Note: the PDK is modified. The flow below ran on IHP SG13G2 with a modified .lib file, in which the cells' delays, pin capacitances and power were randomly rescaled. The results are therefore not those of the original IHP SG13G2. The other PDK files (.lef, .gds, wire RC) are unchanged.

### config.mk
export PLATFORM = ihp-sg13g2
export DESIGN_NAME = mem_rd_server_flat
export DESIGN_NICKNAME = d
export VERILOG_FILES = /design/src/rtl/mem_rd_pkg.sv /design/src/rtl/mem_rd_server_if.sv /design/src/rtl/mem_rd_rr_arb.sv /design/src/rtl/mem_rd_server.sv /design/src/flat_wrapper.sv
export SDC_FILE = /design/constraint.sdc
export NUM_CORES = 1
export LEC_CHECK = 0
export BUFFER_PORTS_ARGS = -buffer_cell sg13g2_buf_2
export CORE_AREA = 18 18 157 160
export DETAILED_ROUTE_END_ITERATION = 7
export DIE_AREA = 0 0 175 178
export LIB_FILES = /design/modified/sg13g2_stdcell_typ_1p20V_25C.lib
export PLACE_DENSITY = 0.81
export RECOVER_POWER = 100
export SLEW_MARGIN = 20
export SYNTH_ARGS = -nofsm -noshare
export SYNTH_HDL_FRONTEND = slang
export SYNTH_HIERARCHICAL = 1
export SYNTH_SLANG_ARGS = --single-unit
export TNS_END_PERCENT = 10
### constraint.sdc
create_clock -name clk -period 2.6 [get_ports clk]
set_input_delay 0.52 -clock clk [delete_from_list [all_inputs] [get_ports clk]]
set_output_delay 0.52 -clock clk [all_outputs]
set_load 0.1 [all_outputs]
### src/rtl/mem_rd_pkg.sv
// mem_rd_pkg
//   Shared definitions for the memory read server: beat geometry, FSM state
//   and client-id enums, plus a helper that builds the byte-keep mask used on
//   the final (partial) beat of a transfer.
package mem_rd_pkg;

  localparam int MEM_DATA_BUS   = 128;
  localparam int BYTES_PER_BEAT = MEM_DATA_BUS / 8;
  localparam int BEAT_IDX_W     = $clog2(BYTES_PER_BEAT);

  typedef enum logic [1:0] {
    IDLE,
    READ,
    DRAIN
  } state_t;

  typedef enum logic {
    CLI_PIC = 1'b0,
    CLI_WGT = 1'b1
  } client_t;

  // Byte-keep mask for the last beat: a zero tail means the beat is full.
  function automatic logic [MEM_DATA_BUS-1:0] tail_keep(input logic [BEAT_IDX_W-1:0] tail);
    logic [MEM_DATA_BUS-1:0] m;
    m = '0;
    for (int i = 0; i < BYTES_PER_BEAT; i++) begin
      if ((tail == '0) || (i < int'(tail))) begin
        m[i*8 +: 8] = 8'hFF;
      end
    end
    return m;
  endfunction

endpackage

### src/rtl/mem_rd_server_if.sv
// mem_rd_server_if
//   One client's read channel of the mem_intf_read protocol.
//   Client -> server : mem_req, mem_start_addr, mem_size_bytes
//   Server -> client : mem_gnt, mem_valid, mem_data, mem_last_valid
//   modport master is the client (accelerator port), slave is the server.
interface mem_rd_server_if #(
  parameter int ADDR_WIDTH = 12,
  parameter int SIZE_WIDTH = 16
);

  logic                                mem_req;
  logic [ADDR_WIDTH-1:0]               mem_start_addr;
  logic [SIZE_WIDTH-1:0]               mem_size_bytes;
  logic                                mem_gnt;
  logic                                mem_valid;
  logic [mem_rd_pkg::MEM_DATA_BUS-1:0] mem_data;
  logic                                mem_last_valid;

  modport master (
    output mem_req, mem_start_addr, mem_size_bytes,
    input  mem_gnt, mem_valid, mem_data, mem_last_valid
  );

  modport slave (
    input  mem_req, mem_start_addr, mem_size_bytes,
    output mem_gnt, mem_valid, mem_data, mem_last_valid
  );

endinterface

### src/rtl/mem_rd_rr_arb.sv
// mem_rd_rr_arb
//   Two-requester round-robin arbiter. A lone requester always wins; when
//   both request, the one not granted last wins. The pointer favours pic out
//   of reset and moves only when the grant is actually taken.
//   Ports: clk, rst_n (async active-low), req[1:0] (bit0 pic, bit1 wgt),
//          accept (grant taken this cycle), sel[1:0] one-hot winner.
module mem_rd_rr_arb
  import mem_rd_pkg::*;
(
  input  logic       clk,
  input  logic       rst_n,
  input  logic [1:0] req,
  input  logic       accept,
  output logic [1:0] sel
);

  client_t favour_q;

  always_ff @(posedge clk or negedge rst_n) begin
    if (!rst_n) begin
      favour_q <= CLI_PIC;
    end else if (accept) begin
      favour_q <= sel[0] ? CLI_WGT : CLI_PIC;
    end
  end

  always_comb begin
    sel = req;
    if (req == 2'b11) begin
      sel = (favour_q == CLI_PIC) ? 2'b01 : 2'b10;
    end
  end

endmodule

### src/rtl/mem_rd_server.sv
// mem_rd_server
//   Memory-side responder for the wgt and pic read clients of the FC
//   accelerator. Picks one request round-robin, reads ceil(size/16) words from
//   a 1-cycle-latency SRAM and streams them back as 128-bit beats, zeroing the
//   bytes past the requested size on the final beat.
//   Ports: clk, rst_n (async active-low); wgt, pic (client channels, slave
//          side); sram_rd_en/sram_addr/sram_rdata (SRAM word port);
//          rd_busy (transfer in progress); rd_err (bound check only).
//   Optional: define MEM_RD_BOUND_CHK_EN to reject transfers running past the
//          top of the SRAM; they get one zero beat with rd_err and no read.
//          Without it addresses simply wrap.
module mem_rd_server
  import mem_rd_pkg::*;
#(
  parameter int ADDR_WIDTH = 12,
  parameter int SIZE_WIDTH = 16
) (
  input  logic                             clk,
  input  logic                             rst_n,
  mem_rd_server_if.slave                   wgt,
  mem_rd_server_if.slave                   pic,
  output logic                             sram_rd_en,
  output logic [ADDR_WIDTH-BEAT_IDX_W-1:0] sram_addr,
  input  logic [MEM_DATA_BUS-1:0]          sram_rdata,
  output logic                             rd_busy
`ifdef MEM_RD_BOUND_CHK_EN
  ,
  output logic                             rd_err
`endif
);

  localparam int WORD_W = ADDR_WIDTH - BEAT_IDX_W;

  state_t                  state_q, state_d;
  logic [1:0]              req, sel;
  logic                    accept;
  logic [ADDR_WIDTH-1:0]   sel_addr;
  logic [SIZE_WIDTH-1:0]   sel_size;
  logic [SIZE_WIDTH:0]     sel_beats;
  logic [WORD_W-1:0]       sel_word;
  logic                    bound_err;

  client_t                 client_q;
  logic [WORD_W-1:0]       word_q;
  logic [SIZE_WIDTH-1:0]   left_q;
  logic [BEAT_IDX_W-1:0]   tail_q;
  logic                    zero_q, err_q, gnt_q, valid_q;
  logic                    last;
  logic [MEM_DATA_BUS-1:0] beat_data, out_data;

  assign req    = {wgt.mem_req, pic.mem_req};
  assign accept = (state_q == IDLE) && (req != 2'b00);

  mem_rd_rr_arb u_arb (
    .clk    (clk),
    .rst_n  (rst_n),
    .req    (req),
    .accept (accept),
    .sel    (sel)
  );

  assign sel_addr = sel[1] ? wgt.mem_start_addr : pic.mem_start_addr;
  assign sel_size = sel[1] ? wgt.mem_size_bytes : pic.mem_size_bytes;
  assign sel_word = WORD_W'(sel_addr >> BEAT_IDX_W);

  // Size 0 still produces one (all-zero) beat.
  assign sel_beats = (sel_size == '0) ? (SIZE_WIDTH+1)'(1)
                   : (({1'b0, sel_size} + (SIZE_WIDTH+1)'(BYTES_PER_BEAT-1)) >> BEAT_IDX_W);

`ifdef MEM_RD_BOUND_CHK_EN
  logic [SIZE_WIDTH+1:0] end_word;
  assign end_word  = (SIZE_WIDTH+2)'(sel_word) + (SIZE_WIDTH+2)'(sel_beats);
  assign bound_err = end_word > (SIZE_WIDTH+2)'(2**WORD_W);
`else
  assign bound_err = 1'b0;
`endif

  always_ff @(posedge clk or negedge rst_n) begin
    if (!rst_n) begin
      state_q <= IDLE;
    end else begin
      state_q <= state_d;
    end
  end

  always_comb begin
    state_d = state_q;
    case (state_q)
      IDLE:    if (accept) state_d = READ;
      READ:    if (left_q == '0) state_d = DRAIN;
      DRAIN:   state_d = IDLE;
      default: state_d = IDLE;
    endcase
  end

  // Transfer context is captured at the grant; valid trails the READ
  // state by one cycle to match the SRAM read latency.
  always_ff @(posedge clk or negedge rst_n) begin
    if (!rst_n) begin
      client_q <= CLI_PIC;
      word_q   <= '0;
      left_q   <= '0;
      tail_q   <= '0;
      zero_q   <= 1'b0;
      err_q    <= 1'b0;
      gnt_q    <= 1'b0;
      valid_q  <= 1'b0;
    end else begin
      gnt_q   <= accept;
      valid_q <= (state_q == READ);
      if (accept) begin
        client_q <= sel[1] ? CLI_WGT : CLI_PIC;
        word_q   <= sel_word;
        left_q   <= bound_err ? '0 : SIZE_WIDTH'(sel_beats - 1'b1);
        tail_q   <= sel_size[BEAT_IDX_W-1:0];
        zero_q   <= (sel_size == '0);
        err_q    <= bound_err;
      end else if ((state_q == READ) && (left_q != '0)) begin
        left_q <= left_q - 1'b1;
        word_q <= word_q + 1'b1;
      end
    end
  end

  assign sram_rd_en = (state_q == READ) && !err_q;
  assign sram_addr  = sram_rd_en ? word_q : '0;
  assign rd_busy    = (state_q != IDLE);
  assign last       = valid_q && (state_q == DRAIN);

  always_comb begin
    beat_data = sram_rdata;
    if (zero_q || err_q) begin
      beat_data = '0;
    end else if (last) begin
      beat_data = sram_rdata & tail_keep(tail_q);
    end
    out_data = valid_q ? beat_data : '0;
  end

`ifdef MEM_RD_BOUND_CHK_EN
  assign rd_err = last && err_q;
`endif

  assign pic.mem_gnt        = gnt_q   && (client_q == CLI_PIC);
  assign pic.mem_valid      = valid_q && (client_q == CLI_PIC);
  assign pic.mem_last_valid = last    && (client_q == CLI_PIC);
  assign pic.mem_data       = (client_q == CLI_PIC) ? out_data : '0;
  assign wgt.mem_gnt        = gnt_q   && (client_q == CLI_WGT);
  assign wgt.mem_valid      = valid_q && (client_q == CLI_WGT);
  assign wgt.mem_last_valid = last    && (client_q == CLI_WGT);
  assign wgt.mem_data       = (client_q == CLI_WGT) ? out_data : '0;

endmodule

### src/flat_wrapper.sv
// flat-port wrapper written by rule: the top's interface ports become plain ports
module mem_rd_server_flat import mem_rd_pkg::*;
#(
  parameter int ADDR_WIDTH = 12,
  parameter int SIZE_WIDTH = 16
)
  (clk, rst_n, sram_rd_en, sram_addr, sram_rdata, rd_busy, wgt_mem_req, wgt_mem_start_addr, wgt_mem_size_bytes, wgt_mem_gnt, wgt_mem_valid, wgt_mem_data, wgt_mem_last_valid, pic_mem_req, pic_mem_start_addr, pic_mem_size_bytes, pic_mem_gnt, pic_mem_valid, pic_mem_data, pic_mem_last_valid);
  mem_rd_server_if #(.ADDR_WIDTH(ADDR_WIDTH), .SIZE_WIDTH(SIZE_WIDTH)) wgt_i ();
  mem_rd_server_if #(.ADDR_WIDTH(ADDR_WIDTH), .SIZE_WIDTH(SIZE_WIDTH)) pic_i ();
  input  logic clk;
  input  logic rst_n;
  output logic sram_rd_en;
  output logic [ADDR_WIDTH-BEAT_IDX_W-1:0] sram_addr;
  input  logic [MEM_DATA_BUS-1:0] sram_rdata;
  output logic rd_busy;
  input wire logic [$bits(wgt_i.mem_req)-1:0] wgt_mem_req;
  input wire logic [$bits(wgt_i.mem_start_addr)-1:0] wgt_mem_start_addr;
  input wire logic [$bits(wgt_i.mem_size_bytes)-1:0] wgt_mem_size_bytes;
  output wire logic [$bits(wgt_i.mem_gnt)-1:0] wgt_mem_gnt;
  output wire logic [$bits(wgt_i.mem_valid)-1:0] wgt_mem_valid;
  output wire logic [$bits(wgt_i.mem_data)-1:0] wgt_mem_data;
  output wire logic [$bits(wgt_i.mem_last_valid)-1:0] wgt_mem_last_valid;
  input wire logic [$bits(pic_i.mem_req)-1:0] pic_mem_req;
  input wire logic [$bits(pic_i.mem_start_addr)-1:0] pic_mem_start_addr;
  input wire logic [$bits(pic_i.mem_size_bytes)-1:0] pic_mem_size_bytes;
  output wire logic [$bits(pic_i.mem_gnt)-1:0] pic_mem_gnt;
  output wire logic [$bits(pic_i.mem_valid)-1:0] pic_mem_valid;
  output wire logic [$bits(pic_i.mem_data)-1:0] pic_mem_data;
  output wire logic [$bits(pic_i.mem_last_valid)-1:0] pic_mem_last_valid;
  assign wgt_i.mem_req = wgt_mem_req;
  assign wgt_i.mem_start_addr = wgt_mem_start_addr;
  assign wgt_i.mem_size_bytes = wgt_mem_size_bytes;
  assign wgt_mem_gnt = wgt_i.mem_gnt;
  assign wgt_mem_valid = wgt_i.mem_valid;
  assign wgt_mem_data = wgt_i.mem_data;
  assign wgt_mem_last_valid = wgt_i.mem_last_valid;
  assign pic_i.mem_req = pic_mem_req;
  assign pic_i.mem_start_addr = pic_mem_start_addr;
  assign pic_i.mem_size_bytes = pic_mem_size_bytes;
  assign pic_mem_gnt = pic_i.mem_gnt;
  assign pic_mem_valid = pic_i.mem_valid;
  assign pic_mem_data = pic_i.mem_data;
  assign pic_mem_last_valid = pic_i.mem_last_valid;
  mem_rd_server #(.ADDR_WIDTH(ADDR_WIDTH), .SIZE_WIDTH(SIZE_WIDTH)) u_core (.clk(clk), .rst_n(rst_n), .wgt(wgt_i), .pic(pic_i), .sram_rd_en(sram_rd_en), .sram_addr(sram_addr), .sram_rdata(sram_rdata), .rd_busy(rd_busy));
endmodule
### ihp-sg13g2_excerpts/config.mk
# From ihp-sg13g2/config.mk (excerpt)
# A value set with ?= is a default, which the design's own settings replace.
export DONT_USE_CELLS += \
sg13g2_lgcp_1 \
sg13g2_sighold \
sg13g2_slgcp_1 \
sg13g2_dfrbp_2
export MIN_ROUTING_LAYER    ?= Metal2
export MAX_ROUTING_LAYER    ?= Metal5
### ihp-sg13g2_excerpts/tech.lef
# From ihp-sg13g2/lef/sg13g2_tech.lef (excerpt)
LAYER Metal2
  TYPE ROUTING ;
  DIRECTION VERTICAL ;
  PITCH 0.48 ;
  WIDTH 0.20 ;
END Metal2
LAYER Metal3
  TYPE ROUTING ;
  DIRECTION HORIZONTAL ;
  PITCH 0.42 ;
  WIDTH 0.20 ;
END Metal3
LAYER Metal4
  TYPE ROUTING ;
  DIRECTION VERTICAL ;
  PITCH 0.48 ;
  WIDTH 0.20 ;
END Metal4
LAYER Metal5
  TYPE ROUTING ;
  DIRECTION HORIZONTAL ;
  PITCH 0.42 ;
  WIDTH 0.20 ;
END Metal5
# From ihp-sg13g2/lef/sg13g2_stdcell.lef (excerpt)
SITE CoreSite
  CLASS CORE ;
  SIZE 0.48 BY 3.78 ;
END CoreSite
### ihp-sg13g2_excerpts/setRC.tcl
# From ihp-sg13g2/setRC.tcl (excerpt)
# kohm/um and pF/um, for estimates until the routed wires are extracted.
set_layer_rc -layer Metal2 -resistance 2.53519E-03 -capacitance 1.69121E-04
set_layer_rc -layer Metal3 -resistance 1.54329E-03 -capacitance 1.82832E-04
set_layer_rc -layer Metal4 -resistance 6.31424E-04 -capacitance 1.66454E-04
set_layer_rc -layer Metal5 -resistance 6.84051E-04 -capacitance 8.57431E-05
set_wire_rc -signal -resistance 2.07259E-03 -capacitance 1.73072E-04
set_wire_rc -clock -resistance 2.48603E-03 -capacitance 1.44812E-04
### ihp-sg13g2_excerpts/modified/cells.lib
/* modified .lib (not the original values) */
/* An excerpt, not the whole library; the values are the modified ones that the flow read. Cells:
   for some kinds of gate, the type with the most instances after synthesis of the first run. Some
   cells of the worst setup path after synthesis of the first run are included. Delay tables are
   given for some arcs of that path, cut to the rows and columns near its slews and loads. Of an
   arc's conditions, only those that set its delay on the path are kept. The other tables are
   samples, cut to their first index points. Other cells, attributes and tables are omitted. */
/* /design/modified/sg13g2_stdcell_typ_1p20V_25C.lib (modified) */
library (sg13g2_stdcell_typ_1p20V_25C) {
  delay_model : table_lookup;
  capacitive_load_unit (1,pf);
  leakage_power_unit : "1pW";
  time_unit : "1ns";
  voltage_unit : "1V";
  input_threshold_pct_fall : 50;
  input_threshold_pct_rise : 50;
  nom_voltage : 1.2;
  output_threshold_pct_fall : 50;
  output_threshold_pct_rise : 50;
  slew_lower_threshold_pct_fall : 20;
  slew_lower_threshold_pct_rise : 20;
  slew_upper_threshold_pct_fall : 80;
  slew_upper_threshold_pct_rise : 80;
  power_lut_template (POWER_7x7ds1) {
    variable_1 : input_transition_time;
    variable_2 : total_output_net_capacitance;
  }
  lu_table_template (TIMING_DELAY_7x7ds1) {
    variable_1 : input_net_transition;
    variable_2 : total_output_net_capacitance;
  }
  power_lut_template (passive_POWER_7x1ds1) {
    variable_1 : input_transition_time;
  }
  cell (sg13g2_a21oi_1) {
    area : 9.072;
    cell_leakage_power : 207.203;
    pin (Y) {
      direction : "output";
      function : "!((A1*A2)+B1)";
      max_capacitance : 0.3;
      timing () {
        related_pin : "A1";
        timing_sense : negative_unate;
        timing_type : combinational;
        cell_rise (TIMING_DELAY_7x7ds1) {
          index_1 ("0.0186, 0.0966");
          index_2 ("0.001, 0.0234");
          values ( \
            "0.0830311, 0.316304", \
            "0.128587, 0.373757" \
          );
        }
      }
    }
    pin (A1) {
      direction : "input";
      capacitance : 0.00286322;
    }
    pin (A2) {
      direction : "input";
      capacitance : 0.00289702;
    }
    pin (B1) {
      direction : "input";
      capacitance : 0.00273438;
    }
  }
  cell (sg13g2_and2_1) {
    area : 9.072;
    cell_leakage_power : 225.68;
    pin (X) {
      direction : "output";
      function : "(A*B)";
      max_capacitance : 0.3;
      timing () {
        related_pin : "B";
        timing_sense : positive_unate;
        timing_type : combinational;
        cell_fall (TIMING_DELAY_7x7ds1) {
          index_1 ("0.0186, 0.0966, 0.174");
          index_2 ("0.001, 0.0234");
          values ( \
            "0.0798782, 0.153355", \
            "0.126576, 0.201522", \
            "0.157121, 0.233819" \
          );
        }
      }
      internal_power () {
        related_pin : "B";
        rise_power (POWER_7x7ds1) {
          index_1 ("0.0186, 0.0966, 0.174");
          index_2 ("0.001, 0.0234, 0.039");
          values ( \
            "0.00723111, 0.00760355, 0.00760573", \
            "0.00700298, 0.00733637, 0.00742552", \
            "0.00696142, 0.00723933, 0.0072715" \
          );
        }
      }
    }
    pin (A) {
      direction : "input";
      capacitance : 0.00190692;
    }
    pin (B) {
      direction : "input";
      capacitance : 0.00190209;
    }
  }
  cell (sg13g2_buf_1) {
    area : 7.2576;
    cell_leakage_power : 121.349;
    pin (X) {
      direction : "output";
      function : "A";
      max_capacitance : 0.3;
    }
    pin (A) {
      direction : "input";
      capacitance : 0.00190125;
    }
  }
  cell (sg13g2_buf_16) {
    area : 45.36;
    pin (X) {
      direction : "output";
      function : "A";
      max_capacitance : 4.8;
      timing () {
        related_pin : "A";
        timing_sense : positive_unate;
        timing_type : combinational;
        cell_fall (TIMING_DELAY_7x7ds1) {
          index_1 ("0.0186, 0.0966");
          index_2 ("0.001, 0.3744, 0.624");
          values ( \
            "0.0934219, 0.191749, 0.244662", \
            "0.148232, 0.248474, 0.301257" \
          );
        }
      }
    }
    pin (A) {
      direction : "input";
      capacitance : 0.0143219;
    }
  }
  cell (sg13g2_dfrbpq_1) {
    area : 48.9888;
    cell_leakage_power : 801.51;
    pin (Q) {
      direction : "output";
      function : "IQ";
      max_capacitance : 0.3;
      timing () {
        related_pin : "CLK";
        timing_sense : non_unate;
        timing_type : rising_edge;
        cell_rise (TIMING_DELAY_7x7ds1) {
          index_1 ("0.0186, 0.0966, 0.174");
          index_2 ("0.001, 0.0234, 0.039");
          values ( \
            "0.173506, 0.245927, 0.294008", \
            "0.21521, 0.288269, 0.336479", \
            "0.243703, 0.316628, 0.364825" \
          );
        }
      }
    }
    pin (CLK) {
      direction : "input";
      capacitance : 0.00296356;
      internal_power () {
        rise_power (passive_POWER_7x1ds1) {
          index_1 ("0.0186, 0.0966, 0.174");
          values ( \
            "0.00938978, 0.00906142, 0.00908386" \
          );
        }
      }
    }
    pin (D) {
      direction : "input";
      capacitance : 0.00151899;
    }
    pin (RESET_B) {
      direction : "input";
      capacitance : 0.00544273;
    }
    ff (IQ,IQN) {
      clear : "RESET_B'";
      clocked_on : "CLK";
      next_state : "D";
    }
  }
  cell (sg13g2_inv_1) {
    area : 5.4432;
    cell_leakage_power : 86.9444;
    pin (Y) {
      direction : "output";
      function : "!(A)";
      max_capacitance : 0.3;
      timing () {
        related_pin : "A";
        timing_sense : negative_unate;
        timing_type : combinational;
        cell_rise (TIMING_DELAY_7x7ds1) {
          index_1 ("0.0186, 0.0966");
          index_2 ("0.001, 0.0234");
          values ( \
            "0.0374278, 0.154512", \
            "0.0724968, 0.23183" \
          );
        }
      }
    }
    pin (A) {
      direction : "input";
      capacitance : 0.00246601;
    }
  }
  cell (sg13g2_mux2_1) {
    area : 18.144;
    cell_leakage_power : 266.046;
    pin (X) {
      direction : "output";
      function : "(!S*A0)+(S*A1)";
      max_capacitance : 0.3;
      timing () {
        related_pin : "A1";
        timing_sense : positive_unate;
        timing_type : combinational;
        cell_rise (TIMING_DELAY_7x7ds1) {
          index_1 ("0.0966, 0.174");
          index_2 ("0.001, 0.0234, 0.039");
          values ( \
            "0.152838, 0.259861, 0.322488", \
            "0.184386, 0.29502, 0.357843" \
          );
        }
      }
      internal_power () {
        related_pin : "S";
        rise_power (POWER_7x7ds1) {
          index_1 ("0.0186, 0.0966, 0.174");
          index_2 ("0.001, 0.0234");
          values ( \
            "0.00535529, 0.00557985", \
            "0.0053014, 0.00551457", \
            "0.005283, 0.00545439" \
          );
        }
      }
    }
    pin (A0) {
      direction : "input";
      capacitance : 0.00300299;
    }
    pin (A1) {
      direction : "input";
      capacitance : 0.00311538;
    }
    pin (S) {
      direction : "input";
      capacitance : 0.00545433;
    }
  }
  cell (sg13g2_nand2_1) {
    area : 7.2576;
    cell_leakage_power : 179.553;
    pin (Y) {
      direction : "output";
      function : "!(A*B)";
      max_capacitance : 0.3;
    }
    pin (A) {
      direction : "input";
      capacitance : 0.00210673;
    }
    pin (B) {
      direction : "input";
      capacitance : 0.00217403;
    }
  }
  cell (sg13g2_nand2b_1) {
    area : 9.072;
    pin (Y) {
      direction : "output";
      function : "!(!A_N*B)";
      max_capacitance : 0.3;
      timing () {
        related_pin : "B";
        timing_sense : negative_unate;
        timing_type : combinational;
        cell_fall (TIMING_DELAY_7x7ds1) {
          index_1 ("0.0186, 0.0966");
          index_2 ("0.001, 0.0234, 0.039");
          values ( \
            "0.0586759, 0.205384, 0.304516", \
            "0.0948121, 0.260347, 0.360913" \
          );
        }
      }
    }
    pin (A_N) {
      direction : "input";
      capacitance : 0.00163679;
    }
    pin (B) {
      direction : "input";
      capacitance : 0.00220852;
    }
  }
  cell (sg13g2_nor2_1) {
    area : 7.2576;
    cell_leakage_power : 163.359;
    pin (Y) {
      direction : "output";
      function : "!(A+B)";
      max_capacitance : 0.3;
    }
    pin (A) {
      direction : "input";
      capacitance : 0.00228051;
    }
    pin (B) {
      direction : "input";
      capacitance : 0.00218929;
    }
  }
  cell (sg13g2_nor2b_2) {
    area : 12.7008;
    pin (Y) {
      direction : "output";
      function : "!(A+!B_N)";
      max_capacitance : 0.6;
      timing () {
        related_pin : "B_N";
        timing_sense : positive_unate;
        timing_type : combinational;
        cell_rise (TIMING_DELAY_7x7ds1) {
          index_1 ("0.0966, 0.174, 0.3294");
          index_2 ("0.001, 0.0468");
          values ( \
            "0.185369, 0.400882", \
            "0.22551, 0.442284", \
            "0.284445, 0.503761" \
          );
        }
      }
    }
    pin (A) {
      direction : "input";
      capacitance : 0.00425374;
    }
    pin (B_N) {
      direction : "input";
      capacitance : 0.00201035;
    }
  }
  cell (sg13g2_o21ai_1) {
    area : 9.072;
    cell_leakage_power : 160.833;
    pin (Y) {
      direction : "output";
      function : "!((A1+A2)*B1)";
      max_capacitance : 0.3;
      timing () {
        related_pin : "A2";
        timing_sense : negative_unate;
        timing_type : combinational;
        cell_fall (TIMING_DELAY_7x7ds1) {
          index_1 ("0.0186, 0.0966");
          index_2 ("0.001, 0.0234, 0.039");
          values ( \
            "0.0393224, 0.133673, 0.19786", \
            "0.0625656, 0.168741, 0.233757" \
          );
        }
      }
    }
    pin (A1) {
      direction : "input";
      capacitance : 0.00269724;
    }
    pin (A2) {
      direction : "input";
      capacitance : 0.00267248;
    }
    pin (B1) {
      direction : "input";
      capacitance : 0.0025677;
    }
  }
  cell (sg13g2_or2_1) {
    area : 9.072;
    cell_leakage_power : 191.875;
    pin (X) {
      direction : "output";
      function : "(A+B)";
      max_capacitance : 0.3;
      timing () {
        related_pin : "A";
        timing_sense : positive_unate;
        timing_type : combinational;
        cell_rise (TIMING_DELAY_7x7ds1) {
          index_1 ("0.0186, 0.0966, 0.174");
          index_2 ("0.001, 0.0234, 0.039");
          values ( \
            "0.0704584, 0.152926, 0.207217", \
            "0.116913, 0.200035, 0.254393", \
            "0.146871, 0.23108, 0.285386" \
          );
        }
      }
    }
    pin (A) {
      direction : "input";
      capacitance : 0.00241938;
    }
    pin (B) {
      direction : "input";
      capacitance : 0.00225118;
    }
  }
  cell (sg13g2_xnor2_1) {
    area : 14.5152;
    cell_leakage_power : 366.162;
    pin (Y) {
      direction : "output";
      function : "!(A^B)";
      max_capacitance : 0.3;
    }
    pin (A) {
      direction : "input";
      capacitance : 0.00494718;
    }
    pin (B) {
      direction : "input";
      capacitance : 0.00447771;
    }
  }
  cell (sg13g2_xor2_1) {
    area : 14.5152;
    pin (X) {
      direction : "output";
      function : "(A^B)";
      max_capacitance : 0.3;
      timing () {
        related_pin : "B";
        timing_sense : positive_unate;
        timing_type : combinational;
        when : "!A";
        cell_rise (TIMING_DELAY_7x7ds1) {
          index_1 ("0.174, 0.3294");
          index_2 ("0.001, 0.0234, 0.039");
          values ( \
            "0.211597, 0.428619, 0.577375", \
            "0.263781, 0.481335, 0.630446" \
          );
        }
      }
    }
    pin (A) {
      direction : "input";
      capacitance : 0.00505584;
    }
    pin (B) {
      direction : "input";
      capacitance : 0.00451934;
    }
  }
}
The following results are with the modified .lib, not the original.
# ---- Word-level counts from Yosys, hierarchy flattened
# Cells that the tools add are included.
dict set report word_totals {
  reg_bits 35
  latchBits 0
  ramBits 0
  mem_bits_ro 0
  input_bits 188
  elab_cells 136
  mem_count 0
}
dict set report op_classes {
  n_addsub 4
  mul 0
  div_mod_pow 0
  order_cmp 15
  eq_ne 5
  shifts 0
  muxes 68
  bitwise_logic 2
  reduce_logical 33
}
# operator n
set ops {}
lappend ops {{$mux 128} 5}
lappend ops {{$mux 8} 51}
lappend ops {{$and 128x128->128} 1}
lappend ops {{$mux 16} 3}
lappend ops {{$logic_not 16->1} 2}
lappend ops {{$sub 16x1->16 const B} 2}
lappend ops {{$lt 4x4->1 const A} 7}
lappend ops {{$add 16x4->17 const B} 1}
lappend ops {{$lt 3x4->1 const A} 4}
lappend ops {{$reduce_bool 16->1} 1}
lappend ops {{$logic_or 1x1->1} 15}
lappend ops {{$mux 13} 1}
lappend ops {{$mux 12} 1}
lappend ops {{$logic_and 1x1->1} 9}
lappend ops {{$add 8x1->8 const B} 1}
lappend ops {{$lt 1x4->1 const A} 2}
lappend ops {{$lt 2x4->1 const A} 2}
lappend ops {{$mux 2} 4}
lappend ops {{$reduce_bool 2->1} 3}
lappend ops {{$eq 2x2->1 const B} 2}
lappend ops {{$logic_not 4->1} 1}
lappend ops {{$ne 2x1->1 const B} 2}
lappend ops {{$pmux 2 s2} 1}
lappend ops {{$eq 2x1->1 const B} 1}
lappend ops {{other kinds (4)} 5}

# ---- Depth between registers and ports, before layout
# Gate-level depths: netlist of the first run.
dict set report depth {
  depth_word 10
  depth_mapped 10
}

# ---- Hierarchy
# Netlist of the first run, hierarchy kept.
# module instances cells_per_inst area_per_inst_um2 seq_area_each_um2
set by_module_without_submodules {}
lappend by_module_without_submodules {mem_rd_server 1 614 7464.4 1665.6}
lappend by_module_without_submodules {mem_rd_rr_arb 1 8 110.7 49.0}

# ---- Worst setup path after synthesis of the first run
# No wires, ideal clock.
dict set report synth_path {
  path_kind {input to register}
  startpoint {input pic_mem_req}
  endpoint {register u_core.left_q[5]}
  setup_ps 137
  t_arrival_ps 2159
  required_time_ps 2463
  slack_ps 304
  cell_stages 10
  n_path_buf 2
  cell_sequence {nand2b_1 and2_1 buf_16 nor4_2 nor2b_2 o21ai_1 buf_4 nor4_1 xor2_1 mux2_1}
}
dict set report synth_via {
  elab_chain_len 7
  word_cells_on_any_way 11
  cone_classes {2 x add/sub; 1 x eq/ne; 4 x mux; 4 x reduce/logical}
}
# element line
set synth_lines {}
lappend synth_lines {{start, declared} flat_wrapper.sv:23} ;# input wire logic [$bits(pic_i.mem_req)-1:0] pic_mem_req;
lappend synth_lines {{$eq 2x2->1 (*)} mem_rd_rr_arb.sv:29} ;# if (req == 2'b11) begin
lappend synth_lines {{$mux 2 (*)} mem_rd_rr_arb.sv:29}
lappend synth_lines {{named net u_core.sel[1]} mem_rd_server.sv:35} ;# logic [1:0] req, sel;
lappend synth_lines {{$mux 16 (*)} mem_rd_server.sv:63} ;# assign sel_size = sel[1] ? wgt.mem_size_bytes : pic.mem_size_bytes;
lappend synth_lines {{$add 16x4->17 / $logic_not 16->1 (equally long branches)} {mem_rd_server.sv:68, mem_rd_server.sv:67}}
lappend synth_lines {{$mux 13 (*)} mem_rd_server.sv:67} ;# assign sel_beats = (sel_size == '0) ? (SIZE_WIDTH+1)'(1)
lappend synth_lines {{$sub 16x1->16 (*)} mem_rd_server.sv:114} ;# left_q <= bound_err ? '0 : SIZE_WIDTH'(sel_beats - 1'b1);
lappend synth_lines {{$mux 16 (*)} mem_rd_server.sv:111} ;# if (accept) begin
lappend synth_lines {{end signal, assigned} mem_rd_server.sv:114}
lappend synth_lines {{end signal, assigned} mem_rd_server.sv:119} ;# left_q <= left_q - 1'b1;
lappend synth_lines {{end, declared} mem_rd_server.sv:45} ;# logic [SIZE_WIDTH-1:0] left_q;
# The timed path passes the listed nets; every way through them passes the cells marked *.
# A chain may end at the register's enable or synchronous reset.

# ---- Final worst setup path of the first run
dict set report layout_path {
  startpoint {register u_core.tail_q[1]}
  endpoint {output wgt_mem_data[117]}
}
dict set report layout_via {
  elab_chain_len 10
  word_cells_on_any_way 11
  cone_classes {1 x order compare; 7 x mux; 1 x bitwise; 2 x reduce/logical}
}
# element line
set layout_lines {}
lappend layout_lines {{start, declared} mem_rd_server.sv:46} ;# logic [BEAT_IDX_W-1:0] tail_q;
lappend layout_lines {{start signal, assigned} mem_rd_server.sv:115} ;# tail_q <= sel_size[BEAT_IDX_W-1:0];
lappend layout_lines {{$lt 4x4->1 / $logic_not 4->1 (equally long branches)} mem_rd_pkg.sv:27} ;# if ((tail == '0) || (i < int'(tail))) begin
lappend layout_lines {{$logic_or 1x1->1 (*)} mem_rd_pkg.sv:27}
lappend layout_lines {{$mux 8 (*)} mem_rd_pkg.sv:27}
lappend layout_lines {{$mux 8 (*)} mem_rd_server.sv:134} ;# end else if (last) begin
lappend layout_lines {{$mux 8 (*)} mem_rd_server.sv:132} ;# if (zero_q || err_q) begin
lappend layout_lines {{$and 128x128->128 (*)} mem_rd_server.sv:135} ;# beat_data = sram_rdata & tail_keep(tail_q);
lappend layout_lines {{$mux 128 (*)} mem_rd_server.sv:134}
lappend layout_lines {{$mux 128 (*)} mem_rd_server.sv:132}
lappend layout_lines {{$mux 128 (*)} mem_rd_server.sv:137} ;# out_data = valid_q ? beat_data : '0;
lappend layout_lines {{$mux 128 (*)} mem_rd_server.sv:151} ;# assign wgt.mem_data = (client_q == CLI_WGT) ? out_data : '0;
lappend layout_lines {{end, declared} flat_wrapper.sv:21} ;# output wire logic [$bits(wgt_i.mem_data)-1:0] wgt_mem_data;
# Every way passes the cells marked *; elsewhere a longest branch is shown, timed or not. The select of a mux whose other input is x is not followed.

# ---- Cells and area after synthesis of the first run, for the excerpt's cell types
# lib_cell n total_area_um2
set synth_cell_usage {}
lappend synth_cell_usage {and2_1 278 2522.0}
lappend synth_cell_usage {nor2_1 37 268.5}
lappend synth_cell_usage {dfrbpq_1 35 1714.6}
lappend synth_cell_usage {nand2_1 26 188.7}
lappend synth_cell_usage {mux2_1 22 399.2}
lappend synth_cell_usage {a21oi_1 22 199.6}
lappend synth_cell_usage {o21ai_1 22 199.6}
lappend synth_cell_usage {xnor2_1 18 261.3}
lappend synth_cell_usage {buf_1 17 123.4}
lappend synth_cell_usage {inv_1 11 59.9}
lappend synth_cell_usage {xor2_1 6 87.1}
lappend synth_cell_usage {nand2b_1 6 54.4}
lappend synth_cell_usage {or2_1 4 36.3}
lappend synth_cell_usage {buf_16 2 90.7}
lappend synth_cell_usage {nor2b_2 2 25.4}
lappend synth_cell_usage {{other types (21)} 114 1344.4}
lappend synth_cell_usage {total 622 7575.1}

# ---- Slew, load and delay along the worst setup path after synthesis of the first run
# No wires, ideal clock.
dict set report synth_path_start {
  path_kind {input to register}
  port_arrival_ns 0.5200
}
# lib_cell arc edges in_slew_ns output_load_pF cell_delay_ns
set synth_arcs {}
lappend synth_arcs {nand2b_1 B->Y rise->fall 0.0000 0.0019 0.0555}
lappend synth_arcs {and2_1 B->X fall->fall 0.0426 0.0141 0.1374}
lappend synth_arcs {buf_16 A->X fall->fall 0.0698 0.0482 0.1420}
lappend synth_arcs {nor4_2 A->Y fall->rise 0.0394 0.0020 0.1976}
lappend synth_arcs {nor2b_2 B_N->Y rise->rise 0.1285 0.0050 0.2210}
lappend synth_arcs {o21ai_1 A2->Y rise->fall 0.0664 0.0030 0.0625}
lappend synth_arcs {buf_4 A->X fall->fall 0.0633 0.0236 0.1476}
lappend synth_arcs {nor4_1 B->Y fall->rise 0.0506 0.0046 0.2609}
lappend synth_arcs {xor2_1 B->X rise->rise 0.2341 0.0032 0.2527}
lappend synth_arcs {mux2_1 A1->X rise->rise 0.1125 0.0015 0.1618}
dict set report synth_capture {
  t_arrival_ns 2.1591
  required_time_ns 2.4631
  slack_ns 0.3040
}

The following results are with the modified .lib, not the original.
==> impl_metrics.sql, run 1 <==
INSERT INTO impl_metrics (metric_group, metric, value, unit) VALUES
('run_status', 'run_status', 'complete, but fails checks', ''),
('run_status', 'failed_checks', 'negative setup slack', ''),
('clock_tree', 'cts.sink_count', '35', ''),
('route', 'routed-wl-metal3', '17.10', 'mm'),
('grt', 'grt_max_degree', '9', ''),
('critical_path', 'setup.worst_path.start_class', 'flip-flop', ''),
('pwr', 'sw_frac_of_total', '0.6701', ''),
('critical_path', 'criticalPathCategory', 'reg -> out', ''),
('die', 'y_dimension_of_the_die', '178', 'um'),
('timing', 'finalSetupViolations', '1', ''),
('grt', 'first_global_vias', '5644', ''),
('finish', 'post-route-cell-area', '13450', 'um2'),
('route', 'residual_drc', '0', ''),
('die', 'start_util', '0.3900', ''),
('grt', 'globalRouteTotalUtil', '0.1399', ''),
('min_path', 'min_path_cells', '2', ''),
('min_path', 'hold_crit_start', 'u_core/u_arb/favour_q', ''),
('timing', 'period_minus_slack', '2620', 'ps'),
('route', 'post_drt_wl_per_cell', '33.72', 'um'),
('die', 'pin_count', '460', ''),
('synth', 'syn-instance-count', '621', ''),
('route', 'iter_0_drt_violations', '509', ''),
('placement', 'buffer_ports.inserted', '451', ''),
('timing', 'slew_violations', '0', ''),
('critical_path', 'critPathCaptureType', 'output port', ''),
('timing', 'fanout_violations', '0', ''),
('critical_path', 'worst-path-max-fanout', '8', ''),
('finish', 'final_core_util', '0.6934', ''),
('critical_path', 'rr_worst_depth', '9', ''),
('timing', 'finalClockSkew', '2.749', 'ps'),
('finish', 'multi_input_area', '5400', 'um2'),
('finish', 'final_common_cell', 'buf_2', ''),
('grt', 'grt_antenna_before_repair', '0', ''),
('min_path', 'hp-class', 'reg -> reg', ''),
('pwr', 'peakVddDrop', '19.23', 'mV'),
('route', 'viasPerCell', '5.690', ''),
('pwr', 'p_switching', '5.848', 'mW'),
('clock_tree', 'maximum_number_of_buffers_from_clock_root_to_sink', '2', ''),
('timing', 'rsz0062_at_grt', 'yes', ''),
('pwr', 'leakage_component_of_the_power', '906.0', 'nW'),
('clock_tree', 'path_clk_slew', '40', 'ps'),
('critical_path', 'rr_startpoint', 'u_core/u_arb/favour_q', ''),
('timing', 'timing_hold_violations_final', '0', ''),
('route', 'detail_route.wirelength.metal2', '17.93', 'mm'),
('clock_tree', 'clock_tree_from_tritoncts', 'done', ''),
('grt', 'wire_length_of_the_first_global_routing_pass', '47.02', 'mm'),
('placement', 'place_worst_setup_slack', '-135.6', 'ps'),
('pwr', 'combinationalPowerShare', '0.837', ''),
('finish', 'mostFrequentLayoutCells', '295 x buf_2, 270 x and2_1, 91 x buf_4', ''),
('finish', 'fillers', '927', ''),
('route', 'dr_total_vias', '6356', ''),
('clock_tree', 'worst_skew_pair_latency', '260', 'ps'),
('die', 'taps_inserted', '0', ''),
('die', 'die_area', '31150', 'um2'),
('critical_path', 'worst_ep_arrival_time', '2100', 'ps'),
('route', 'metal4_wirelength', '2.591', 'mm'),
('run', 'drv_cap', '0', ''),
('finish', 'flow.area_growth_from_synthesis', '77.82', '%'),
('clock_tree', 'cts_max_level', '3', ''),
('route', 'first_pass_iters', '4', ''),
('timing', 'fin_ws', '-19.97', 'ps'),
('timing', 'max_slew_margin', '0.7281', ''),
('critical_path', 'timing.critical_path.required', '2080', 'ps'),
('critical_path', 'crit_path_max_incr_delay', '390', 'ps'),
('pwr', 'power.density', '648.6', 'nW/um2'),
('critical_path', 'critical_path.reg2reg.endpoint', 'u_core/left_q[10]', ''),
('synth', 'mappedNetlistArea', '7566', 'um2'),
('placement', 'place.detailed.hpwl', '30.36', 'mm'),
('finish', 'seqCellArea', '1715', 'um2'),
('finish', 'fin_nets', '1302', ''),
('placement', 'dpl-instance-area', '11680', 'um2');
state kept, by name (all words and copies together), names as in the netlist:
name / count
u_core/zero_q: 1
u_core/gnt_q: 1
u_core/state_q: 2
u_core/client_q: 1
u_core/word_q: 8
u_core/u_arb/favour_q: 1
u_core/left_q: 16
u_core/tail_q: 4
u_core/valid_q: 1
layer usage:
metal / up-vias / part of all wire / GRT usage
Metal1: 3010 / - / -
Metal2: 3047 / 0.48 / 0.3401
Metal3: 295 / 0.45 / 0.2259
Metal4: 4 / 0.069 / 0.008164
Metal5: - / 0.0011 / 0.0006754
how the worst max path moves through the flow:
stage                     startpoint                end  slack [ps]  depth (start not counted)
floorplan                pic_mem_req   u_core/left_q[5]         300                         10
global placement         pic_mem_req  u_core/left_q[10]        -110                         10
detailed placement       pic_mem_req  u_core/left_q[10]        -140                         10
CTS                 u_core/tail_q[1]  pic_mem_data[116]         -10                          6
global route        u_core/tail_q[1]  wgt_mem_data[117]        -170                          6
finish              u_core/tail_q[1]  wgt_mem_data[117]         -20                          6
what timing repair did:
| item | CTS | global route |
|---|---|---|
| hold endpoints to repair | 0 | 0 |
| hold buffers | 0 | 0 |
| gates cloned | 0 | 0 |
| setup endpoints to repair | 194 | 237 |
| setup buffers | 2 | 5 |
| resized for setup | 45 | 195 |
| pin swaps | 2 | 6 |
area by class of cell:
class                   count  share of cell area
clock buffers              14             0.02117
inverters                  11            0.004450
multi-input cells         537              0.4013
flip-flops and latches     35              0.1274
repair buffers            520              0.4456
stage by stage:
stage	std cells	TNS, ps	power (mW)
floorplan	621	0	6.322
global placement	1096	-687.3	7.572
detailed placement	1096	-804.9	7.602
CTS	1112	-90.43	8.130
global route	1117	-8007	8.991
finish	1117	-19.97	8.727
power groups by stage:
stage / clock, mW / combinational (mW) / sequential [mW]
final: 0.429 / 7.31 / 0.992
after global routing: 0.457 / 7.52 / 1.01
after CTS: 0.437 / 6.70 / 0.992
after detailed placement: 0 / 6.61 / 0.996
after global placement: 0 / 6.58 / 0.991
after floorplan: 0 / 5.36 / 0.960
critical path: cells and delay by family (launching register included):
kind                   cells  cell delay, ps
buffers and inverters      3             720
and+or+nand+nor            2             510
DFF                        1             210
AOI/OAI and AO/OA          1             390
Power figures use the tool's default switching activity.
==> inputs of run 2 (changes only) <==
==> constraint.sdc (replaced) <==
create_clock -name clk -period 2.6 [get_ports clk]
set_input_delay 0.26 -clock clk [delete_from_list [all_inputs] [get_ports clk]]
set_output_delay 0.26 -clock clk [all_outputs]
set_load 0.1 [all_outputs]
The following results are with the modified .lib, not the original.
==> run 2 against run 1 <==
Net effect: the flow now finishes without violations; first-iteration DRC count decreased by 36%; sequential power about the same; non-clock buffer count decreased by 26; utilization decreased by 8.1 points; clock skew increased by 0.75 ps; sequential share of layout area increased by 1.7 points; die area unchanged; clock-buffer cell count unchanged; final cell count decreased by 2.3%; via count decreased by 6.5%.
==> impl_metrics.sql, run 2 (synthesis results as in run 1) <==
INSERT INTO impl_metrics (metric_group, metric, value, unit) VALUES
('run_status', 'run_status', 'complete, no violations', ''),
('die', 'taps_inserted', '0', ''),
('die', 'core_area', '19400', 'um2'),
('placement', 'gp_congestion', '0.7326', ''),
('finish', 'reg.largest.list', 'u_core/left_q: 16 flops, u_core/word_q: 8 flops, u_core/tail_q: 4 flops', ''),
('route', 'metal4_wirelength', '2.052', 'mm'),
('placement', 'buffer_ports.inserted', '451', ''),
('timing', 'finalClockSkew', '3.495', 'ps'),
('critical_path', 'critPathTopFamily', 'simple AND/OR/NAND/NOR gates', ''),
('finish', 'layout-drive-gt1-share', '0.4473', ''),
('critical_path', 'setup.worst_path.start_class', 'flip-flop', ''),
('placement', 'dpl-instance-area', '11530', 'um2'),
('critical_path', 'crit_buf_inv', '2', ''),
('critical_path', 'worst_ep_arrival_time', '2200', 'ps'),
('clock_tree', 'cts_root_buf', 'buf_8', ''),
('route', 'dr_total_vias', '5941', ''),
('route', 'wl', '34.10', 'mm'),
('pwr', 'leakage_component_of_the_power', '1010', 'nW'),
('route', 'detail_route.wirelength.metal2', '16.20', 'mm'),
('grt', 'globalRouteTotalUtil', '0.1369', ''),
('die', 'placementRows', '37', ''),
('finish', 'post-route-cell-area', '11890', 'um2'),
('timing', 'final.setup.tns', '0', 'ps'),
('timing', 'period_minus_slack', '2463', 'ps'),
('critical_path', 'timing.critical_path.cells', 'nor3_2, and2_1, nor2_2, buf_2, a21oi_2, and2_1, buf_2', ''),
('critical_path', 'critPathCaptureType', 'output port', ''),
('grt', 'wire_length_of_the_first_global_routing_pass', '46.15', 'mm'),
('clock_tree', 'cts.sink_count', '35', ''),
('timing', 'finalSetupViolations', '0', ''),
('timing', 'timing_hold_violations_final', '0', ''),
('clock_tree', 'worst_skew_pair_latency', '260', 'ps'),
('critical_path', 'crit_path_max_incr_delay', '350', 'ps'),
('grt', 'first_global_vias', '5611', ''),
('finish', 'flow.area_growth_from_synthesis', '57.17', '%'),
('grt', 'globalRoute.totalOverflow', '0', ''),
('die', 'die_area', '31150', 'um2'),
('route', 'detail-route-antenna-nets', '0', ''),
('finish', 'n_diodes', '0', ''),
('die', 'die_w', '175', 'um'),
('min_path', 'hp-class', 'in -> reg', ''),
('critical_path', 'worst-path-max-fanout', '8', ''),
('clock_tree', 'clock_tree_from_tritoncts', 'done', ''),
('timing', 'rsz0062_at_grt', 'yes', ''),
('die', 'y_dimension_of_the_die', '178', 'um'),
('route', 'routed-wl-metal3', '15.79', 'mm'),
('timing', 'hold_slack', '246.8', 'ps'),
('route', 'first_pass_iters', '4', ''),
('route', 'viasPerCell', '5.445', ''),
('clock_tree', 'path_clk_slew', '40', 'ps'),
('clock_tree', 'cts_hold_buffers', '0', ''),
('timing', 'clock.fmax', '0.4060', 'GHz'),
('pwr', 'power.density', '676.7', 'nW/um2'),
('critical_path', 'criticalPathCategory', 'reg -> out', ''),
('finish', 'final_core_util', '0.6129', ''),
('timing', 'fanout_violations', '0', ''),
('finish', 'fin_nets', '1276', ''),
('clock_tree', 'cts_max_level', '3', ''),
('die', 'pin_count', '460', ''),
('route', 'residual_drc', '0', ''),
('timing', 'fin_ws', '137.1', 'ps'),
('critical_path', 'slowest_stage', 'a21oi_2', ''),
('finish', 'largest_register', 'u_core/left_q', ''),
('finish', 'mostFrequentLayoutCells', '419 x buf_2, 277 x and2_1, 61 x buf_1', ''),
('finish', 'largest_reg_flops', '16', ''),
('route', 'post_drt_wl_per_cell', '31.26', 'um'),
('critical_path', 'timing.critical_path.required', '2340', 'ps'),
('timing', 'slew_violations', '0', ''),
('clock_tree', 'number_of_clock_buffers_inserted_by_tritoncts', '9', ''),
('route', 'iter_0_drt_violations', '325', ''),
('timing', 'max_slew.worst_pin.slew', '681.2', 'ps'),
('placement', 'place.detailed.hpwl', '30.32', 'mm'),
('pwr', 'peakVddDrop', '11.51', 'mV'),
('placement', 'place_worst_setup_slack', '64.25', 'ps'),
('timing', 'finalCritPeriodShare', '0.9473', ''),
('grt', 'grt_antenna_before_repair', '0', ''),
('run', 'drv_cap', '0', ''),
('die', 'start_util', '0.3900', ''),
('clock_tree', 'maximum_number_of_buffers_from_clock_root_to_sink', '2', ''),
('timing', 'max_slew_margin', '0.7283', ''),
('finish', 'final_common_cell', 'buf_2', ''),
('grt', 'grt_max_degree', '9', '');
run 2: cell types whose count changed in the layout (fill, tap and decap cells not counted), sizes merged:
cell  delta
buf     -26
run 2: worst paths after layout:
kind | startpoint | endpoint | slack (ps) | depth (start not counted)
max | u_core/tail_q[0] | pic_mem_data[110] | 140 | 7
min | pic_mem_req | u_core/u_arb/favour_q | 250 | 3
max reg2reg | u_core/u_arb/favour_q | u_core/left_q[1] | 290 | 10
min reg2reg | u_core/u_arb/favour_q | u_core/u_arb/favour_q | 350 | 2
max in group asynchronous | rst_n | u_core/tail_q[2] | 1630 | 2
min in group asynchronous | rst_n | u_core/left_q[3] | 480 | 1
run 2: area by class of cell:
type,instances,area (um2)
Multi-Input combinational cell,537,5376
Sequential cell,35,1715
Timing Repair Buffer,494,4456
Fill cell,1127,7510
Clock buffer,14,284.9
Inverter,11,59.88
run 2: stage by stage:
step	total power, mW	std cells
2_1_floorplan	6.322	621
3_3_place_gp	7.547	1076
3_5_place_dp	7.587	1076
4_1_cts	8.037	1091
5_1_grt	8.332	1091
6_report	8.047	1091
run 2: report_power, final:
| part | switching, mW | total [mW] | internal, mW |
|---|---|---|---|
| registers | 0.125 | 1.01 | 0.885 |
| clock network | 0.144 | 0.424 | 0.279 |
| logic | 5.41 | 6.61 | 1.20 |
| total | 5.68 | 8.05 | 2.37 |
run 2: layer usage:
metal,share of wire,track usage,vias up
Metal1,-,-,2959
Metal2,0.48,0.3318,2761
Metal3,0.46,0.2202,213
Metal4,0.060,0.009797,8
Metal5,0.0017,0.0009005,-
run 2: repair_timing:
item,in CTS,in global routing
pin swaps,0,1
setup buffers,1,0
resized for setup,4,27
setup endpoints to repair,95,184
run 2: tightest hold or removal path: stages:
cell and delay [ps]:
buf_2 90, nand2_1 60, o21ai_1 50
==> inputs of run 3 (changes only) <==
clock period = 2.3 ns   (was 2.6 ns; I/O delays follow)
The following results are with the modified .lib, not the original.
==> run 3 against run 2 <==
Net effect: combinational power is 23% higher; global-route usage is 0.55 points higher; sequential power is 11% higher; clock-buffer cell count stayed put; utilization is 8.4 points higher; non-clock buffer count is 35 higher; wire length is 7.0% higher; flip-flop and latch count stayed put; critical path type unchanged.
==> impl_metrics.sql, run 3 (synthesis results as in run 1) <==
INSERT INTO impl_metrics (metric_group, metric, value, unit) VALUES
('critical_path', 'worst-path-max-fanout', '8', ''),
('clock_tree', 'cts_root_buf', 'buf_8', ''),
('pwr', 'leakage_component_of_the_power', '878.4', 'nW'),
('route', 'iter_0_drt_violations', '387', ''),
('die', 'pin_count', '460', ''),
('critical_path', 'timing.critical_path.required', '2070', 'ps'),
('pwr', 'power.density', '720.7', 'nW/um2'),
('finish', 'layout-drive-gt1-share', '0.4831', ''),
('placement', 'place.detailed.hpwl', '30.33', 'mm'),
('finish', 'largest_register', 'u_core/left_q', ''),
('die', 'die_area', '31150', 'um2'),
('timing', 'fin_ws', '37.36', 'ps'),
('placement', 'dp_cells', '1095', ''),
('critical_path', 'crit_buf_inv', '3', ''),
('min_path', 'hp-class', 'in -> async', ''),
('pwr', 'total_power', '9.750', 'mW'),
('die', 'die_w', '175', 'um'),
('grt', 'grt_max_degree', '9', ''),
('critical_path', 'setup.worst_path.start_class', 'flip-flop', ''),
('finish', 'final_common_cell', 'buf_2', ''),
('route', 'detail-route-antenna-nets', '0', ''),
('clock_tree', 'path_clk_slew', '40', 'ps'),
('run_status', 'run_status', 'complete, no violations', ''),
('timing', 'fanout_violations', '0', ''),
('placement', 'dpl-instance-area', '11670', 'um2'),
('finish', 'fillers', '947', ''),
('finish', 'multi_input_area', '5452', 'um2'),
('placement', 'place_worst_setup_slack', '-189.4', 'ps'),
('finish', 'fin_nets', '1311', ''),
('clock_tree', 'cts.sink_count', '35', ''),
('run', 'drv_cap', '0', ''),
('critical_path', 'timing.critical_path.cells', 'nor3_2, and2_2, nor2_2, buf_2, buf_8, nor2_2, and2_1, buf_2', ''),
('die', 'y_dimension_of_the_die', '178', 'um'),
('critical_path', 'critPathTopFamily', 'simple AND/OR/NAND/NOR gates', ''),
('critical_path', 'worst_ep_arrival_time', '2030', 'ps'),
('die', 'placementRows', '37', ''),
('timing', 'slew_violations', '0', ''),
('finish', 'final_core_util', '0.6973', ''),
('timing', 'finalSetupViolations', '0', ''),
('grt', 'globalRouteTotalUtil', '0.1424', ''),
('clock_tree', 'number_of_clock_buffers_inserted_by_tritoncts', '9', ''),
('clock_tree', 'cts_hold_buffers', '0', ''),
('route', 'residual_drc', '0', ''),
('critical_path', 'slowest_stage', 'buf_2', ''),
('clock_tree', 'worst_skew_pair_latency', '260', 'ps'),
('timing', 'hold_slack', '277.5', 'ps'),
('route', 'viasPerCell', '5.532', ''),
('timing', 'finalClockSkew', '2.485', 'ps'),
('placement', 'buffer_ports.inserted', '451', ''),
('route', 'dr_total_vias', '6229', ''),
('clock_tree', 'clock_tree_from_tritoncts', 'done', ''),
('timing', 'finalCritPeriodShare', '0.9838', ''),
('finish', 'largest_reg_flops', '16', ''),
('grt', 'grt_antenna_before_repair', '0', ''),
('timing', 'final.setup.tns', '0', 'ps'),
('pwr', 'peakVddDrop', '10.59', 'mV'),
('timing', 'timing_hold_violations_final', '0', ''),
('finish', 'reg.largest.list', 'u_core/left_q: 16 flops, u_core/word_q: 8 flops, u_core/tail_q: 4 flops', ''),
('die', 'taps_inserted', '0', ''),
('finish', 'fin_cells', '1126', ''),
('timing', 'clock.fmax', '0.4420', 'GHz'),
('die', 'start_util', '0.3900', ''),
('critical_path', 'criticalPathCategory', 'reg -> out', ''),
('timing', 'rsz0062_at_grt', 'yes', ''),
('clock_tree', 'cts_max_level', '3', ''),
('timing', 'max_slew_margin', '0.7377', ''),
('critical_path', 'critPathCaptureType', 'output port', ''),
('route', 'first_pass_iters', '4', ''),
('die', 'core_area', '19400', 'um2'),
('critical_path', 'crit_path_max_incr_delay', '350', 'ps'),
('grt', 'wire_length_of_the_first_global_routing_pass', '48.06', 'mm'),
('finish', 'seqCellArea', '1716', 'um2'),
('finish', 'flow.area_growth_from_synthesis', '78.80', '%'),
('route', 'wl', '36.50', 'mm'),
('clock_tree', 'maximum_number_of_buffers_from_clock_root_to_sink', '2', ''),
('finish', 'post-route-cell-area', '13530', 'um2'),
('grt', 'globalRoute.totalOverflow', '0', ''),
('finish', 'n_diodes', '0', ''),
('finish', 'mostFrequentLayoutCells', '301 x buf_2, 266 x and2_1, 129 x buf_4', ''),
('placement', 'gp_congestion', '0.7366', ''),
('timing', 'period_minus_slack', '2263', 'ps'),
('route', 'post_drt_wl_per_cell', '32.42', 'um'),
('timing', 'max_slew.worst_pin.slew', '657.8', 'ps'),
('grt', 'first_global_vias', '5746', '');
-- run 3: cell count changes in the layout (fill, tap and decap cells not counted), moves of 11 or more --
| cell | delta |
|---|---|
| and2_1 | -11 |
| and2_2 | +11 |
| buf_2 | -118 |
| buf_4 | +111 |
| buf_8 | +39 |
-- run 3: final timing paths --
kind | startpoint | end | slack [ps] | cells after the start
max | u_core/tail_q[2] | wgt_mem_data[125] | 40 | 8
min in group clk | wgt_mem_size_bytes[2] | u_core/tail_q[2] | 290 | 3
max reg2reg | u_core/u_arb/favour_q | u_core/left_q[10] | 70 | 9
min reg2reg | u_core/u_arb/favour_q | u_core/u_arb/favour_q | 360 | 2
max in group asynchronous | rst_n | u_core/state_q[0] | 1200 | 3
min | rst_n | u_core/u_arb/favour_q | 280 | 1
-- run 3: what timing repair did --
item,4_1_cts,5_1_grt
pin swaps,3,28
setup buffers,4,13
gates resized for setup,100,141
endpoints found under the setup margin,203,259
-- run 3: layout make-up --
cell class / count / share of cell area
Inverter: 11 / 0.004426
Multi-Input combinational cell: 537 / 0.4030
Clock buffer: 14 / 0.02106
Timing Repair Buffer: 529 / 0.4446
Sequential cell: 35 / 0.1269
-- run 3: power breakdown --
group | internal (mW) | total, mW | switching [mW]
logic | 1.88 | 8.15 | 6.26
clock network | 0.315 | 0.480 | 0.164
registers | 1.00 | 1.12 | 0.120
total | 3.20 | 9.75 | 6.55
-- run 3: layer usage --
metal	part of all wire	up-vias	wire length, um	track usage
Metal1	-	3027	-	-
Metal2	0.48	2952	17530	0.3444
Metal3	0.45	250	16590	0.2293
Metal4	0.065	0	2387	0.01187
Metal5	0	-	0	0
